<file path="config.mk">
export PLATFORM = asap7
export DESIGN_NAME = sim_run_ctrl
export DESIGN_NICKNAME = d
export VERILOG_FILES = /design/src/rtl/sim_ctrl_pkg.sv /design/src/rtl/sat_counter.sv /design/src/rtl/sim_run_ctrl.sv
export SDC_FILE = /design/constraint.sdc
export NUM_CORES = 1
export LEC_CHECK = 0
export BUFFER_PORTS_ARGS = -buffer_cell BUFx2_ASAP7_75t_R
export CAP_MARGIN = 25
export CORE_UTILIZATION = 45
export CORNER = TC
export CTS_BUF_LIST = BUFx8_ASAP7_75t_R BUFx16f_ASAP7_75t_R
export DETAILED_ROUTE_END_ITERATION = 8
export GPL_TIMING_DRIVEN = 1
export HOLD_SLACK_MARGIN = 3.0
export PLACE_DENSITY = 0.69
export SETUP_SLACK_MARGIN = 2.0
export SYNTH_ARGS = -nofsm -noshare
export SYNTH_HDL_FRONTEND = slang
export SYNTH_SLANG_ARGS = --single-unit
</file>
<file path="constraint.sdc">
# times in ps, capacitances in fF
create_clock -name clk -period 375 [get_ports clk]
set_input_delay 37.5 -clock clk [delete_from_list [all_inputs] [get_ports clk]]
set_output_delay 37.5 -clock clk [all_outputs]
set_load 2 [all_outputs]
</file>
<file path="src/rtl/sim_ctrl_pkg.sv">
// Shared types for the simulation run controller: FSM state and the externally visible status code.
package sim_ctrl_pkg;

    typedef enum logic [2:0] {
        HOLD,
        RUN,
        PASS,
        FAIL,
        TIMEOUT
    } run_state_e;

    typedef enum logic [1:0] {
        ST_RUN     = 2'd0,
        ST_PASS    = 2'd1,
        ST_FAIL    = 2'd2,
        ST_TIMEOUT = 2'd3
    } status_e;

endpackage

</file>
<file path="src/rtl/sat_counter.sv">
// Saturating up-counter, one-cycle update, synchronous clear wins over enable; holds at all-ones.
module sat_counter #(
    parameter int W = 32
) (
    input  logic         clk,
    input  logic         rst_n,
    input  logic         en,
    input  logic         clr,
    output logic [W-1:0] cnt
);

    always_ff @(posedge clk or negedge rst_n) begin
        if (!rst_n) begin
            cnt <= '0;
        end else if (clr) begin
            cnt <= '0;
        end else if (en && (cnt != '1)) begin
            cnt <= cnt + W'(1);
        end
    end

endmodule

</file>
<file path="src/rtl/sim_run_ctrl.sv">
// Run controller: sequences core reset, counts RUN cycles/retirements, ends the test on tohost or watchdog.
// All outputs registered (one-edge response); no backpressure, terminal states hold until rst_n.
module sim_run_ctrl
    import sim_ctrl_pkg::*;
#(
    parameter int              XLEN        = 32,
    parameter int              CNT_W       = 32,
    parameter int              RST_CYCLES  = 5,
    parameter int              MAX_CYCLES  = 200,
    parameter int              STALL_LIMIT = 64,
    parameter logic [XLEN-1:0] TOHOST_ADDR = XLEN'(32'h0000_1000)
) (
    input  logic             clk,
    input  logic             rst_n,
    output logic             core_rst,
    input  logic             retire_valid,
    input  logic             st_valid,
    input  logic [XLEN-1:0]  st_addr,
    input  logic [XLEN-1:0]  st_data,
    output logic             done,
    output logic [1:0]       status,
    output logic             stall_to,
    output logic [XLEN-1:0]  fail_code,
    output logic [CNT_W-1:0] cycle_count,
    output logic [CNT_W-1:0] retire_count
);

    localparam int HOLD_W = (RST_CYCLES > 1) ? $clog2(RST_CYCLES) : 1;
    localparam logic [HOLD_W-1:0] HOLD_LAST = HOLD_W'(RST_CYCLES - 1);
    localparam logic [CNT_W-1:0]  BUDGET_LAST = CNT_W'(MAX_CYCLES - 1);
    localparam logic [CNT_W-1:0]  STALL_LAST  = CNT_W'(STALL_LIMIT - 1);

    run_state_e        state;
    logic [HOLD_W-1:0] hold_cnt;
    logic [CNT_W-1:0]  stall_cnt;
    logic              in_hold;
    logic              in_run;
    logic              tohost_hit;
    logic              stall_hit;
    logic              budget_hit;

    assign in_hold = (state == HOLD);
    assign in_run  = (state == RUN);

    sat_counter #(.W(HOLD_W)) u_hold_cnt (
        .clk(clk), .rst_n(rst_n), .en(in_hold), .clr(1'b0), .cnt(hold_cnt)
    );

    sat_counter #(.W(CNT_W)) u_cycle_cnt (
        .clk(clk), .rst_n(rst_n), .en(in_run), .clr(1'b0), .cnt(cycle_count)
    );

    sat_counter #(.W(CNT_W)) u_retire_cnt (
        .clk(clk), .rst_n(rst_n), .en(in_run && retire_valid), .clr(1'b0), .cnt(retire_count)
    );

    // Counts consecutive RUN cycles without a retirement.
    sat_counter #(.W(CNT_W)) u_stall_cnt (
        .clk(clk), .rst_n(rst_n), .en(in_run && !retire_valid), .clr(in_run && retire_valid),
        .cnt(stall_cnt)
    );

    assign tohost_hit = st_valid && (st_addr == TOHOST_ADDR) && (st_data != '0);
    assign stall_hit  = (STALL_LIMIT != 0) && !retire_valid && (stall_cnt == STALL_LAST);
    assign budget_hit = (MAX_CYCLES != 0) && (cycle_count == BUDGET_LAST);

    always_ff @(posedge clk or negedge rst_n) begin
        if (!rst_n) begin
            state     <= HOLD;
            core_rst  <= 1'b1;
            done      <= 1'b0;
            status    <= ST_RUN;
            stall_to  <= 1'b0;
            fail_code <= '0;
        end else begin
            case (state)
                HOLD: begin
                    if (hold_cnt == HOLD_LAST) begin
                        state    <= RUN;
                        core_rst <= 1'b0;
                    end
                end
                RUN: begin
                    // tohost beats the stall watchdog, which beats the cycle budget.
                    if (tohost_hit) begin
                        core_rst <= 1'b1;
                        done     <= 1'b1;
                        if (st_data == XLEN'(1)) begin
                            state  <= PASS;
                            status <= ST_PASS;
                        end else begin
                            state     <= FAIL;
                            status    <= ST_FAIL;
                            fail_code <= st_data >> 1;
                        end
                    end else if (stall_hit || budget_hit) begin
                        state    <= TIMEOUT;
                        status   <= ST_TIMEOUT;
                        stall_to <= stall_hit;
                        core_rst <= 1'b1;
                        done     <= 1'b1;
                    end
                end
                default: ;
            endcase
        end
    end

endmodule

</file>
Word level (Yosys, flattened, before mapping). Cells that the tools add are included.

Add/subtract/negate cells: 4. $lt $le $gt $ge: 0. Reductions and logical operators: 20. Div/mod/pow operators: 0. Bitwise operators: 2. Shifts and indexed selects: 0. Multipliers: 0. Eq/ne operators: 12. Muxes and demuxes: 14.

Operators with widths (number): adder 32 x 1 -> 32 bit (second input constant) (3); inequality test 32 bit (second input constant) (3); two-way mux 32 bit (2); equality test 32 x 1 -> 1 bit (second input constant) (1); equality test 32 x 13 -> 1 bit (second input constant) (1); equality test 32 x 6 -> 1 bit (second input constant) (1); equality test 32 x 8 -> 1 bit (second input constant) (1); nonzero test 32 bit (1); logical AND 1 bit (9); two-way mux 3 bit (3); AND reduction 3 bit (3); two-way mux 2 bit (3); one-hot mux 3 bit (2 select lines) (1); nonzero test 2 bit (3); two-way mux 1 bit (4); adder 3 x 1 -> 3 bit (second input constant) (1); equality test 3 x 1 -> 1 bit (second input constant) (1); equality test 3 bit (second input constant) (1); logical NOT 3 bit (1); inequality test 3 x 1 -> 1 bit (second input constant) (1); inequality test 3 bit (second input constant) (1); inequality test 2 bit (second input constant) (1); inverter 1 bit (2); one-hot mux 1 bit (2 select lines) (1); 3 further kinds (3).

Memories kept: 0. ROM bits: 0. Bits of input ports: 68. RAM bits: 0. Output and inout port bits: 101. Register bits after elaboration: 138. Logic and storage cells: 62. Latch bits: 0.

Logic depth before layout (Yosys ltp). Gate-level depths: netlist of run 1.

Word-level depth: 6. Gate-level depth with buffers: 9. Depth with buffers taken out: 6.

Cells and area by module. Synthesis of run 1 repeated with hierarchy kept, for this count alone.

Cells, all modules: 910. Area, all modules: 123.828 µm².

Modules (own cells, without submodules): sat_counter (u_cycle_cnt ...) (area each 29.816 µm², sequential area each 12.131 µm², times used 3, cells each 218); sim_run_ctrl (area each 32.149 µm², sequential area each 14.784 µm², times used 1, cells each 240); sat_counter (u_hold_cnt) (area each 2.231 µm², sequential area each 1.137 µm², times used 1, cells each 16).

Worst setup path before layout of run 1. No wires, ideal clock.

Path kind: register -> register. Start point: reg u_stall_cnt.cnt[1]. End point: reg u_stall_cnt.cnt[24]. Path slack: -5.6 ps. Period minus slack after synthesis: 380.6 ps. Cell stages (with the launch flop): 9. Arrival: 354.3 ps. Setup time: 26.3 ps. Path buffers: 2. Required time: 348.7 ps. Path through: DFFASRHQNx1 -> OR5x1 -> BUFx3 -> OR4x1 -> OR4x1 -> OA21x2 -> BUFx3 -> OA211x2 -> AOI21x1.

Cells in the longest elaborated chain, start to end: 3. Elaborated cells between the ends (all ways): 6. Classes of those cells: 1 x add/sub; 1 x eq/ne; 2 x mux; 2 x reduce/logical.

Ends and longest elaborated chain: from (decl) (RTL line sat_counter.sv:9) `output logic [W-1:0] cnt`; from (signal assigned) (RTL line sat_counter.sv:18) `cnt <= cnt + W'(1);`; adder 32 x 1 -> 32 bit or inequality test 32 bit (tied branches) (RTL line sat_counter.sv:18, sat_counter.sv:17); two-way mux 32 bit or logical AND 1 bit (tied branches) (RTL line sat_counter.sv:17) `end else if (en && (cnt != '1)) begin`; two-way mux 32 bit or nonzero test 2 bit (tied branches).

Several ways; a longest one is shown, not always the timed one. The select of a mux whose other input is x is not followed. A chain may end at the register's enable or synchronous reset.

Worst setup path in the final report of run 1.
Start point: reg u_retire_cnt.cnt[2]. End point: reg u_retire_cnt.cnt[11].

Cells in the longest elaborated chain, start to end: 2. Elaborated cells between the ends (all ways): 3. Classes of those cells: 1 x add/sub; 1 x eq/ne; 1 x reduce/logical.

Ends and longest elaborated chain (RTL line): from (decl) (sat_counter.sv:9); from (signal assigned) (sat_counter.sv:18); parallel branches: the longest is 2 deep, another holds adder 32 x 1 -> 32 bit.

Several ways; the timed one is not identified.

==> results.ini, run 1 <==
[power_and_ir_drop]
cellLeakagePower_nw=129
p_clk_share_pct=54.8
seq_power_share_pct=31.7
power_switching_uw=318
power_mw=1.03
p_int_uw=709
switching_share_pct=31.0
combPwrFrac_pct=13.5
peakVddDrop_v=0.00360
p_per_area_nw_per_um2=6980

[setup_path]
rr_endpoint=u_retire_cnt.cnt[11]$_DFFE_PN0P_
cpMostUsedCell=OR4x1
critPathCaptureType=register
path_max_fanout=31
cp_slowest_cell=DFFASRHQNx1
crit_buf_inv=1
worst_r2r_path_depth=7
cp.required_ps=431
cp.depth=7
worstSetupPathType=reg2reg
max_stage_delay_ps=66
path_delay_family=simple AND/OR/NAND/NOR gates
rrSetupSlack_ps=7
cp-endpoint=u_retire_cnt.cnt[11]$_DFFE_PN0P_
cp.arrival_ps=425
critPathLaunchType=register
cp-startpoint=u_retire_cnt.cnt[2]$_DFFE_PN0P_
path_cells=OR4x2 > OR4x1 > OR4x1 > OAI21x1 > BUFx10 > NOR2x1 > XNOR2x2
rr_startpoint=u_retire_cnt.cnt[2]$_DFFE_PN0P_

[cells_and_area]
insertedDiodeCount=0
fin_cells=1314
design_area_um2=147
fin_nets=1255
syn_to_final_growth_pct=34.9
layout-drive-gt1-share_pct=38.5

[logic_synthesis]
postSynthCellCount=763
yosys-top-cells-count=INVx1, DFFASRHQNx1, OR4x1
synth_cell_types=31
synth_most_common_cell=INVx1
ys_top_cells_by_area=DFFASRHQNx1, XNOR2x2, INVx1
avgSynthCellArea_um2=0.143
synth_warnings=1
synth_ff_type=DFFASRHQNx1
ys_ff_latch=138
synth_top_area_share_pct=48.0
synth_top_area_cell=DFFASRHQNx1
async_flop_share_pct=100
ys_seq_area_share_pct=48.0
synth_area_um2=109

[global_routing]
grt_util_all_layers_pct=9.49
grt_pass1_vias=8184
grt_pass1_wl_mm=3.81
grt_max_degree=74
grt.overflow.total=0

[clock_tree]
clock_latency_ps=80
clkSinkCount=138
cts_max_level=4
cts_setup_buffers=0
cts_tree=done
cts_made_buffers=17
clk_pin_slew_ps=16
clk_root_buffer_cell=BUFx8
clock_path_buffers=2

[timing]
period_minus_slack_ps=368
fin_hold_ws_ps=3.04
final.setup_skew_ps=8.57
rsz0062_at_grt=false
hold_viol_final=0
period_share_pct=98.2
relSlewSlack_pct=37.4
timing.fmax_mhz=2720
setup_viol=0
worstMarginPinSlew_ps=200
drv_slew=0

[die]
placement_rows=57
die-area_um2=309
core_region_area_um2=239
dieWidth_um=17.6
top_level_ports=169
die_y_um=17.6
start_util_pct=45.7

[route]
wirelength_m2_um=880
drcViolationCount=0
viasPerCell=6.55
routed_wl_mm=2.39
wl_per_cell_um=1.82
num_vias=8612
wl_m3_mm=1.19
first_pass_iters=3
ant_nets=0
wl_m4_um=227
drt_iter0_markers=146

[placed_design]
dp.cells=1219
gp_congestion=0.576
port_buffers=167
placed_cell_area_um2=134
dp_hpwl_mm=1.80

[hold_path]
hold_path.class=in2async

[outcome]
status=finished, final reports clean

[job]
drv_cap=0

[cells in the final DEF, fill, tap and decap left out, types with 2 or more instances in the layout]
cell	instances
XNOR2x1	3
INVx2	2
OR4x2	2
BUFx3	65
OA211x2	6
NOR3x1	7
INVx6	2
NOR2x1	27
AND2x2	14
AO21x1	23
XNOR2x2	44
INVx5	2
INVx1	140
BUFx16f	16
NAND2x1	50
OR2x2	14
OR5x1	15
DFFASRHQNx1	138
AOI21x1	10
OA21x2	51
OAI22x1	6
OR3x1	52
BUFx2	229
CKINVDCx6p67	3
CKINVDCx5p33	3
AND3x1	14
OAI21x1	30
AND4x1	17
TIEHIx1	138
BUFx6f	2
AND5x1	8
OR4x1	55
[cells by family after synthesis]
kind of cell,share of synthesized area (%)
flip-flops,48.0
AND/OR/NAND/NOR,24.3
XOR/XNOR,6.95
other,0.0802
AO/OA/AOI/OAI,12.9
buffers and inverters,7.79
[power groups by stage]
| stage | sequential (mW) | clock (mW) | combinational, mW |
|---|---|---|---|
| floorplan | 0.337 | 0 | 0.0704 |
| detailed placement | 0.333 | 0 | 0.127 |
| global route | 0.327 | 0.581 | 0.146 |
| finish | 0.326 | 0.563 | 0.139 |
| CTS | 0.326 | 0.567 | 0.138 |
| global placement | 0.333 | 0 | 0.126 |
[what timing repair did]
| action | in CTS | in global routing |
|---|---|---|
| hold endpoints to repair | 78 | 0 |
| gates resized for setup | 0 | 2 |
| endpoints found under the setup margin | 0 | 7 |
| hold buffers | 63 | 0 |
[how the worst min path moves through the flow]
| stage | from | to | slack, ps | cells after the start |
|---|---|---|---|---|
| 6_report | rst_n | u_cycle_cnt.cnt[18]$_DFFE_PN0P_ | 3 | 2 |
| 5_1_grt | retire_valid | u_stall_cnt.cnt[10]$_DFFE_PN0P_ | 3 | 3 |
| 4_1_cts | retire_valid | u_stall_cnt.cnt[10]$_DFFE_PN0P_ | 4 | 3 |
| 3_5_place_dp | u_hold_cnt.cnt[2]$_DFFE_PN0P_ | u_hold_cnt.cnt[2]$_DFFE_PN0P_ | 62 | 1 |
| 3_3_place_gp | u_hold_cnt.cnt[2]$_DFFE_PN0P_ | u_hold_cnt.cnt[2]$_DFFE_PN0P_ | 61 | 1 |
| 2_1_floorplan | rst_n | core_rst$_DFFE_PN1P_ | 11 | 0 |
[worst register-to-register path, stage by stage, from the launching register on]
cell,delay [ps]
DFFASRHQNx1,66
OR4x2,60
OR4x1,49
OR4x1,50
OAI21x1,20
BUFx10,34
NOR2x1,33
XNOR2x2,34
[flip-flops by register name, summed over array words and instances (netlist names)]
name,flops
done,1
u_stall_cnt.cnt,32
fail_code,31
state,3
u_cycle_cnt.cnt,32
stall_to,1
core_rst,1
u_hold_cnt.cnt,3
u_retire_cnt.cnt,32
status,2
[layout make-up]
type                            count  area (um^2)
Clock inverter                     15         2.87
Multi-Input combinational cell    453         48.2
Clock buffer                       17         5.31
Inverter                          140         6.12
Timing Repair Buffer              298         23.0
Tap cell                          114         3.32
Sequential cell                   138         52.3
Fill cell                        1268         91.3
Tie cell                          139         6.08
[routing by layer]
metal	track usage (%)	part of all wire, %
M5	2.44	3.9
M2	21.5	37
M4	3.25	9.5
M7	0	0
M3	19.4	50
M6	0	0
[through the flow]
| step | TNS [ps] | util (%) | worst slack, ps |
|---|---|---|---|
| after floorplan | -1.70 | - | -1.28 |
| after CTS | 0 | 61.7 | 9.69 |
| after detailed placement | 0 | 56.3 | 1.57 |
| after global placement | 0 | 56.3 | 5.68 |
| after global routing | 0 | 61.7 | 3.10 |
| final | 0 | 61.7 | 6.92 |
No activity file was read; power rests on OpenSTA's default activity.
==> inputs of run 2 (changes only) <==
PLACE_DENSITY = 0.66   (was 0.69)
clock period = 380 ps   (was 375 ps; I/O delays follow)
==> results.ini, run 2 (synthesis results as in run 1) <==
[die]
die_y_um=17.6  ; unchanged
die-area_um2=309  ; unchanged
placement_rows=57  ; unchanged
dieWidth_um=17.6  ; unchanged
core_region_area_um2=239  ; unchanged
top_level_ports=169  ; unchanged
start_util_pct=45.7  ; unchanged

[clock_tree]
cts_made_buffers=17  ; unchanged
cts_tree=done  ; unchanged
clkSinkCount=138  ; unchanged
clock_path_buffers=2  ; unchanged
clk_pin_slew_ps=13  ; was 16 ps
cts_max_level=4  ; unchanged
clock_latency_ps=78  ; was 80 ps
clk_root_buffer_cell=BUFx8  ; unchanged

[setup_path]
cp.required_ps=429  ; was 431 ps
worstSetupPathType=reg2reg  ; unchanged
critPathLaunchType=register  ; unchanged
path_max_fanout=14  ; was 31
cp.arrival_ps=420  ; was 425 ps
critPathCaptureType=register  ; unchanged

[route]
wl_per_cell_um=1.83  ; was 1.82 um
drt_iter0_markers=140  ; was 146
wirelength_m2_um=868  ; was 880 um
viasPerCell=6.56  ; was 6.55
ant_nets=0  ; unchanged
wl_m4_um=229  ; was 227 um
num_vias=8614  ; was 8612
drcViolationCount=0  ; unchanged
routed_wl_mm=2.41  ; was 2.39 mm
wl_m3_mm=1.20  ; was 1.19 mm
first_pass_iters=4  ; was 3

[global_routing]
grt_pass1_wl_mm=3.79  ; was 3.81 mm
grt.overflow.total=0  ; unchanged
grt_pass1_vias=8202  ; was 8184
grt_util_all_layers_pct=9.40  ; was 9.49%
grt_max_degree=63  ; was 74

[power_and_ir_drop]
p_clk_share_pct=53.3  ; was 54.8%
p_per_area_nw_per_um2=6750  ; was 6980 nW/um^2
power_switching_uw=291  ; was 318 uW
peakVddDrop_v=0.00387  ; was 0.00360 V
seq_power_share_pct=32.8  ; was 31.7%
p_int_uw=693  ; was 709 uW
combPwrFrac_pct=14.0  ; was 13.5%
cellLeakagePower_nw=129  ; about the same
switching_share_pct=29.6  ; was 31.0%

[timing]
final.setup_skew_ps=6.73  ; was 8.57 ps
hold_viol_final=0  ; unchanged
period_share_pct=97.6  ; was 98.2%
drv_slew=0  ; unchanged
fin_setup_tns_ps=0  ; unchanged
timing.fmax_mhz=2700  ; was 2720 MHz
worstMarginPinSlew_ps=135  ; was 200 ps
rsz0062_at_grt=false  ; unchanged
relSlewSlack_pct=57.9  ; was 37.4%
setup_viol=0  ; unchanged
period_minus_slack_ps=371  ; was 368 ps

[cells_and_area]
insertedDiodeCount=0  ; unchanged
layout-drive-gt1-share_pct=38.4  ; was 38.5%
utilization_pct=61.1  ; was 61.7%
syn_to_final_growth_pct=33.6  ; was 34.9%
final_cell_mix=BUFx2, INVx1, DFFASRHQNx1, TIEHIx1, BUFx3  ; unchanged
reg.largest.list=u_cycle_cnt.cnt (32), u_retire_cnt.cnt (32), u_stall_cnt.cnt (32)  ; unchanged
fin_nets=1255  ; unchanged
final_common_cell=BUFx2  ; unchanged

[hold_path]
hold_path.class=in2async  ; unchanged

[job]
drv_cap=0  ; unchanged

[outcome]
status=finished, final reports clean  ; unchanged

[placed_design]
port_buffers=167  ; unchanged
gp_congestion=0.554  ; was 0.576
dp_hpwl_mm=1.79  ; was 1.80 mm

run 2: final cells by class:
type | count | area, um^2
Tap cell | 114 | 3.32
Multi-Input combinational cell | 453 | 48.2
Sequential cell | 138 | 52.3
Clock inverter | 14 | 1.43
Timing Repair Buffer | 298 | 23.0
Fill cell | 1316 | 92.7
Clock buffer | 17 | 5.31
Tie cell | 139 | 6.08
Inverter | 140 | 6.12
run 2: power groups by stage:
stage | clock network (mW) | logic (mW) | registers [mW]
global placement | 0 | 0.126 | 0.328
floorplan | 0 | 0.0695 | 0.333
global route | 0.543 | 0.145 | 0.323
finish | 0.524 | 0.137 | 0.322
detailed placement | 0 | 0.126 | 0.329
CTS | 0.528 | 0.137 | 0.323
run 2: timing repair:
| item | CTS | global route |
|---|---|---|
| hold endpoints to repair | 77 | 6 |
| setup endpoints to repair | 0 | 1 |
| hold buffers | 59 | 6 |
| resized for setup | 0 | 0 |
| setup buffers | 0 | 0 |
run 2: critical path: stages (launching register included):
cell	delay, ps
DFFASRHQNx1	61
OR5x1	57
OR5x1	58
OR4x1	45
OA21x2	47
BUFx3	38
OA21x2	23
OAI22x1	12
run 2: worst paths after layout:
check                      cells past startpoint                              end  slack [ps]                       startpoint
setup / recovery                               7   u_stall_cnt.cnt[5]$_DFFE_PN0P_           9  u_stall_cnt.cnt[28]$_DFFE_PN0P_
hold / removal                                 3  u_stall_cnt.cnt[10]$_DFFE_PN0P_           8                            rst_n
setup reg to reg                               7   u_stall_cnt.cnt[5]$_DFFE_PN0P_           9  u_stall_cnt.cnt[28]$_DFFE_PN0P_
hold reg to reg                                1    u_hold_cnt.cnt[0]$_DFFE_PN0P_          62    u_hold_cnt.cnt[0]$_DFFE_PN0P_
max in group asynchronous                      4         fail_code[7]$_DFFE_PN0P_         266                            rst_n
min in group clk                               3   u_stall_cnt.cnt[3]$_DFFE_PN0P_          13                     retire_valid
run 2: layer usage:
metal | track usage [%] | part of all wire [%] | up-vias
M6 | 0 | 0 | 0
M5 | 2.56 | 4.6 | 0
M3 | 19.4 | 50 | 494
M1 | - | - | 3269
M7 | 0 | 0 | -
M2 | 21.0 | 36 | 4727
M4 | 3.07 | 9.5 | 124
run 2: stage by stage:
step	total power, mW	area, um^2	cells	hold slack, ps	worst slack [ps]
3_3_place_gp	0.454	134	1217	60.2	22.7
3_5_place_dp	0.455	134	1217	59.3	16.2
2_1_floorplan	0.402	115	900	11.3	3.72
4_1_cts	0.988	145	1307	3.12	9.31
6_report	0.984	146	1313	7.94	9.17
5_1_grt	1.01	146	1313	7.67	2.13
==> inputs of run 3 (changes only) <==
CORE_UTILIZATION = 35   (was 45)
PLACE_DENSITY = 0.65   (was 0.66)
==> results.ini, run 3 (synthesis results as in run 1) <==
[power_and_ir_drop]
p_per_area_nw_per_um2=6770  ; was 6750 nW/um^2
cellLeakagePower_nw=127  ; was 129 nW
power_uw=986  ; was 984 uW
peakVddDrop_v=0.00402  ; was 0.00387 V

[route]
first_pass_iters=4  ; unchanged
ant_nets=0  ; unchanged
num_vias=8597  ; was 8614
drt_iter0_markers=165  ; was 140
drcViolationCount=0  ; unchanged
routed_wl_mm=2.45  ; was 2.41 mm
viasPerCell=6.51  ; was 6.56
wl_per_cell_um=1.85  ; was 1.83 um

[die]
top_level_ports=169  ; unchanged
die_y_um=19.7  ; was 17.6 um
placement_rows=65  ; was 57
core_region_area_um2=309  ; was 239 um^2
dieWidth_um=19.7  ; was 17.6 um
die-area_um2=386  ; was 309 um^2
start_util_pct=35.3  ; was 45.7%

[outcome]
status=finished, final reports clean  ; unchanged

[cells_and_area]
reg.largest.list=u_cycle_cnt.cnt (32), u_retire_cnt.cnt (32), u_stall_cnt.cnt (32)  ; unchanged
multi_input_area_um2=48.3  ; was 48.2 um^2
design_area_um2=146  ; about the same
nFillCells=1530  ; was 1316
seq_area_um2=52.3  ; unchanged
final_common_cell=BUFx2  ; unchanged
syn_to_final_growth_pct=33.6  ; about the same
fin_cells=1321  ; was 1313
final_cell_mix=BUFx2, INVx1, DFFASRHQNx1, TIEHIx1, OR4x1  ; was BUFx2, INVx1, DFFASRHQNx1, TIEHIx1, BUFx3
insertedDiodeCount=0  ; unchanged
utilization_pct=47.2  ; was 61.1%
fin_nets=1247  ; was 1255
layout-drive-gt1-share_pct=37.9  ; was 38.4%

[placed_design]
placed_cell_area_um2=134  ; about the same
place_ws_ps=9.80  ; was 16.2 ps
gp_congestion=0.580  ; was 0.554
port_buffers=167  ; unchanged
dp_hpwl_mm=1.83  ; was 1.79 mm
dp.cells=1223  ; was 1217

[timing]
timing.fmax_mhz=2720  ; was 2700 MHz
period_minus_slack_ps=367  ; was 371 ps
postLayoutSetupSlackWorst_ps=12.9  ; was 9.17 ps
final.setup_skew_ps=7.85  ; was 6.73 ps
drv_slew=0  ; unchanged
hold_viol_final=0  ; unchanged
rsz0062_at_grt=false  ; unchanged
relSlewSlack_pct=50.2  ; was 57.9%
period_share_pct=96.6  ; was 97.6%
fin_setup_tns_ps=0  ; unchanged
setup_viol=0  ; unchanged
fin_hold_ws_ps=6.08  ; was 7.94 ps
worstMarginPinSlew_ps=159  ; was 135 ps

[global_routing]
grt.overflow.total=0  ; unchanged
grt_pass1_wl_mm=3.91  ; was 3.79 mm
grt_util_all_layers_pct=7.72  ; was 9.40%
grt_max_degree=78  ; was 63
grt_pass1_vias=8163  ; was 8202

[job]
drv_cap=0  ; unchanged

[clock_tree]
clock_path_buffers=2  ; unchanged
clk_pin_slew_ps=15  ; was 13 ps
clock_latency_ps=80  ; was 78 ps
clkSinkCount=138  ; unchanged
cts_made_buffers=17  ; unchanged
cts_tree=done  ; unchanged
clk_root_buffer_cell=BUFx8  ; unchanged
cts_setup_buffers=0  ; unchanged
cts_max_level=4  ; unchanged

[setup_path]
cp.arrival_ps=424  ; was 420 ps
path_max_fanout=31  ; was 14
worstSetupPathType=reg2reg  ; unchanged
critPathLaunchType=register  ; unchanged
cp.required_ps=437  ; was 429 ps
critPathCaptureType=register  ; unchanged

[hold_path]
hold_path.class=in2reg  ; was in2async

[run 3: worst paths after layout]
kind	slack, ps	to	startpoint	depth (start not counted)
max	13	u_retire_cnt.cnt[11]$_DFFE_PN0P_	u_retire_cnt.cnt[2]$_DFFE_PN0P_	7
max in group asynchronous	271	u_stall_cnt.cnt[23]$_DFFE_PN0P_	rst_n	5
min	6	fail_code[8]$_DFFE_PN0P_	st_data[9]	3
max reg2reg	13	u_retire_cnt.cnt[11]$_DFFE_PN0P_	u_retire_cnt.cnt[2]$_DFFE_PN0P_	7
min in group asynchronous	8	core_rst$_DFFE_PN1P_	rst_n	4
min reg2reg	61	u_hold_cnt.cnt[0]$_DFFE_PN0P_	u_hold_cnt.cnt[0]$_DFFE_PN0P_	1
[run 3: layout make-up]
cell class,count,share of cell area [%]
clock buffers,17,3.64
well taps,130,2.60
repair buffers,289,15.2
tie cells,139,4.17
multi-input cells,454,33.2
clock inverters,14,1.12
inverters,140,4.20
flip-flops and latches,138,35.9
[run 3: report_power, final]
group / switching (mW) / internal (mW)
sequential: 0.00887 / 0.313
combinational: 0.0720 / 0.0660
clock: 0.213 / 0.314
[run 3: worst max-delay path, cell delays in order, from the launching register on]
cell and delay, ps:
DFFASRHQNx1 67, OR4x2 60, OR4x1 49, OR4x1 51, OAI21x1 19, BUFx6f 34, NOR2x1 24, XNOR2x2 32
[run 3: metal layers]
| layer | wire (um) | global-route usage (%) | vias up |
|---|---|---|---|
| M7 | 3 | 0.0732 | - |
| M1 | - | - | 3255 |
| M2 | 934 | 17.5 | 4743 |
| M4 | 215 | 2.49 | 119 |
| M6 | 0 | 0.0164 | 2 |
| M5 | 110 | 2.12 | 2 |
| M3 | 1180 | 15.5 | 476 |
[run 3: what timing repair did]
action                     in CTS  in global routing
resized for setup               0                  1
hold endpoints to repair       65                  5
hold buffers                   61                  5
gates cloned                    1                  0
pin swaps                       1                  0
setup endpoints to repair       1                  2
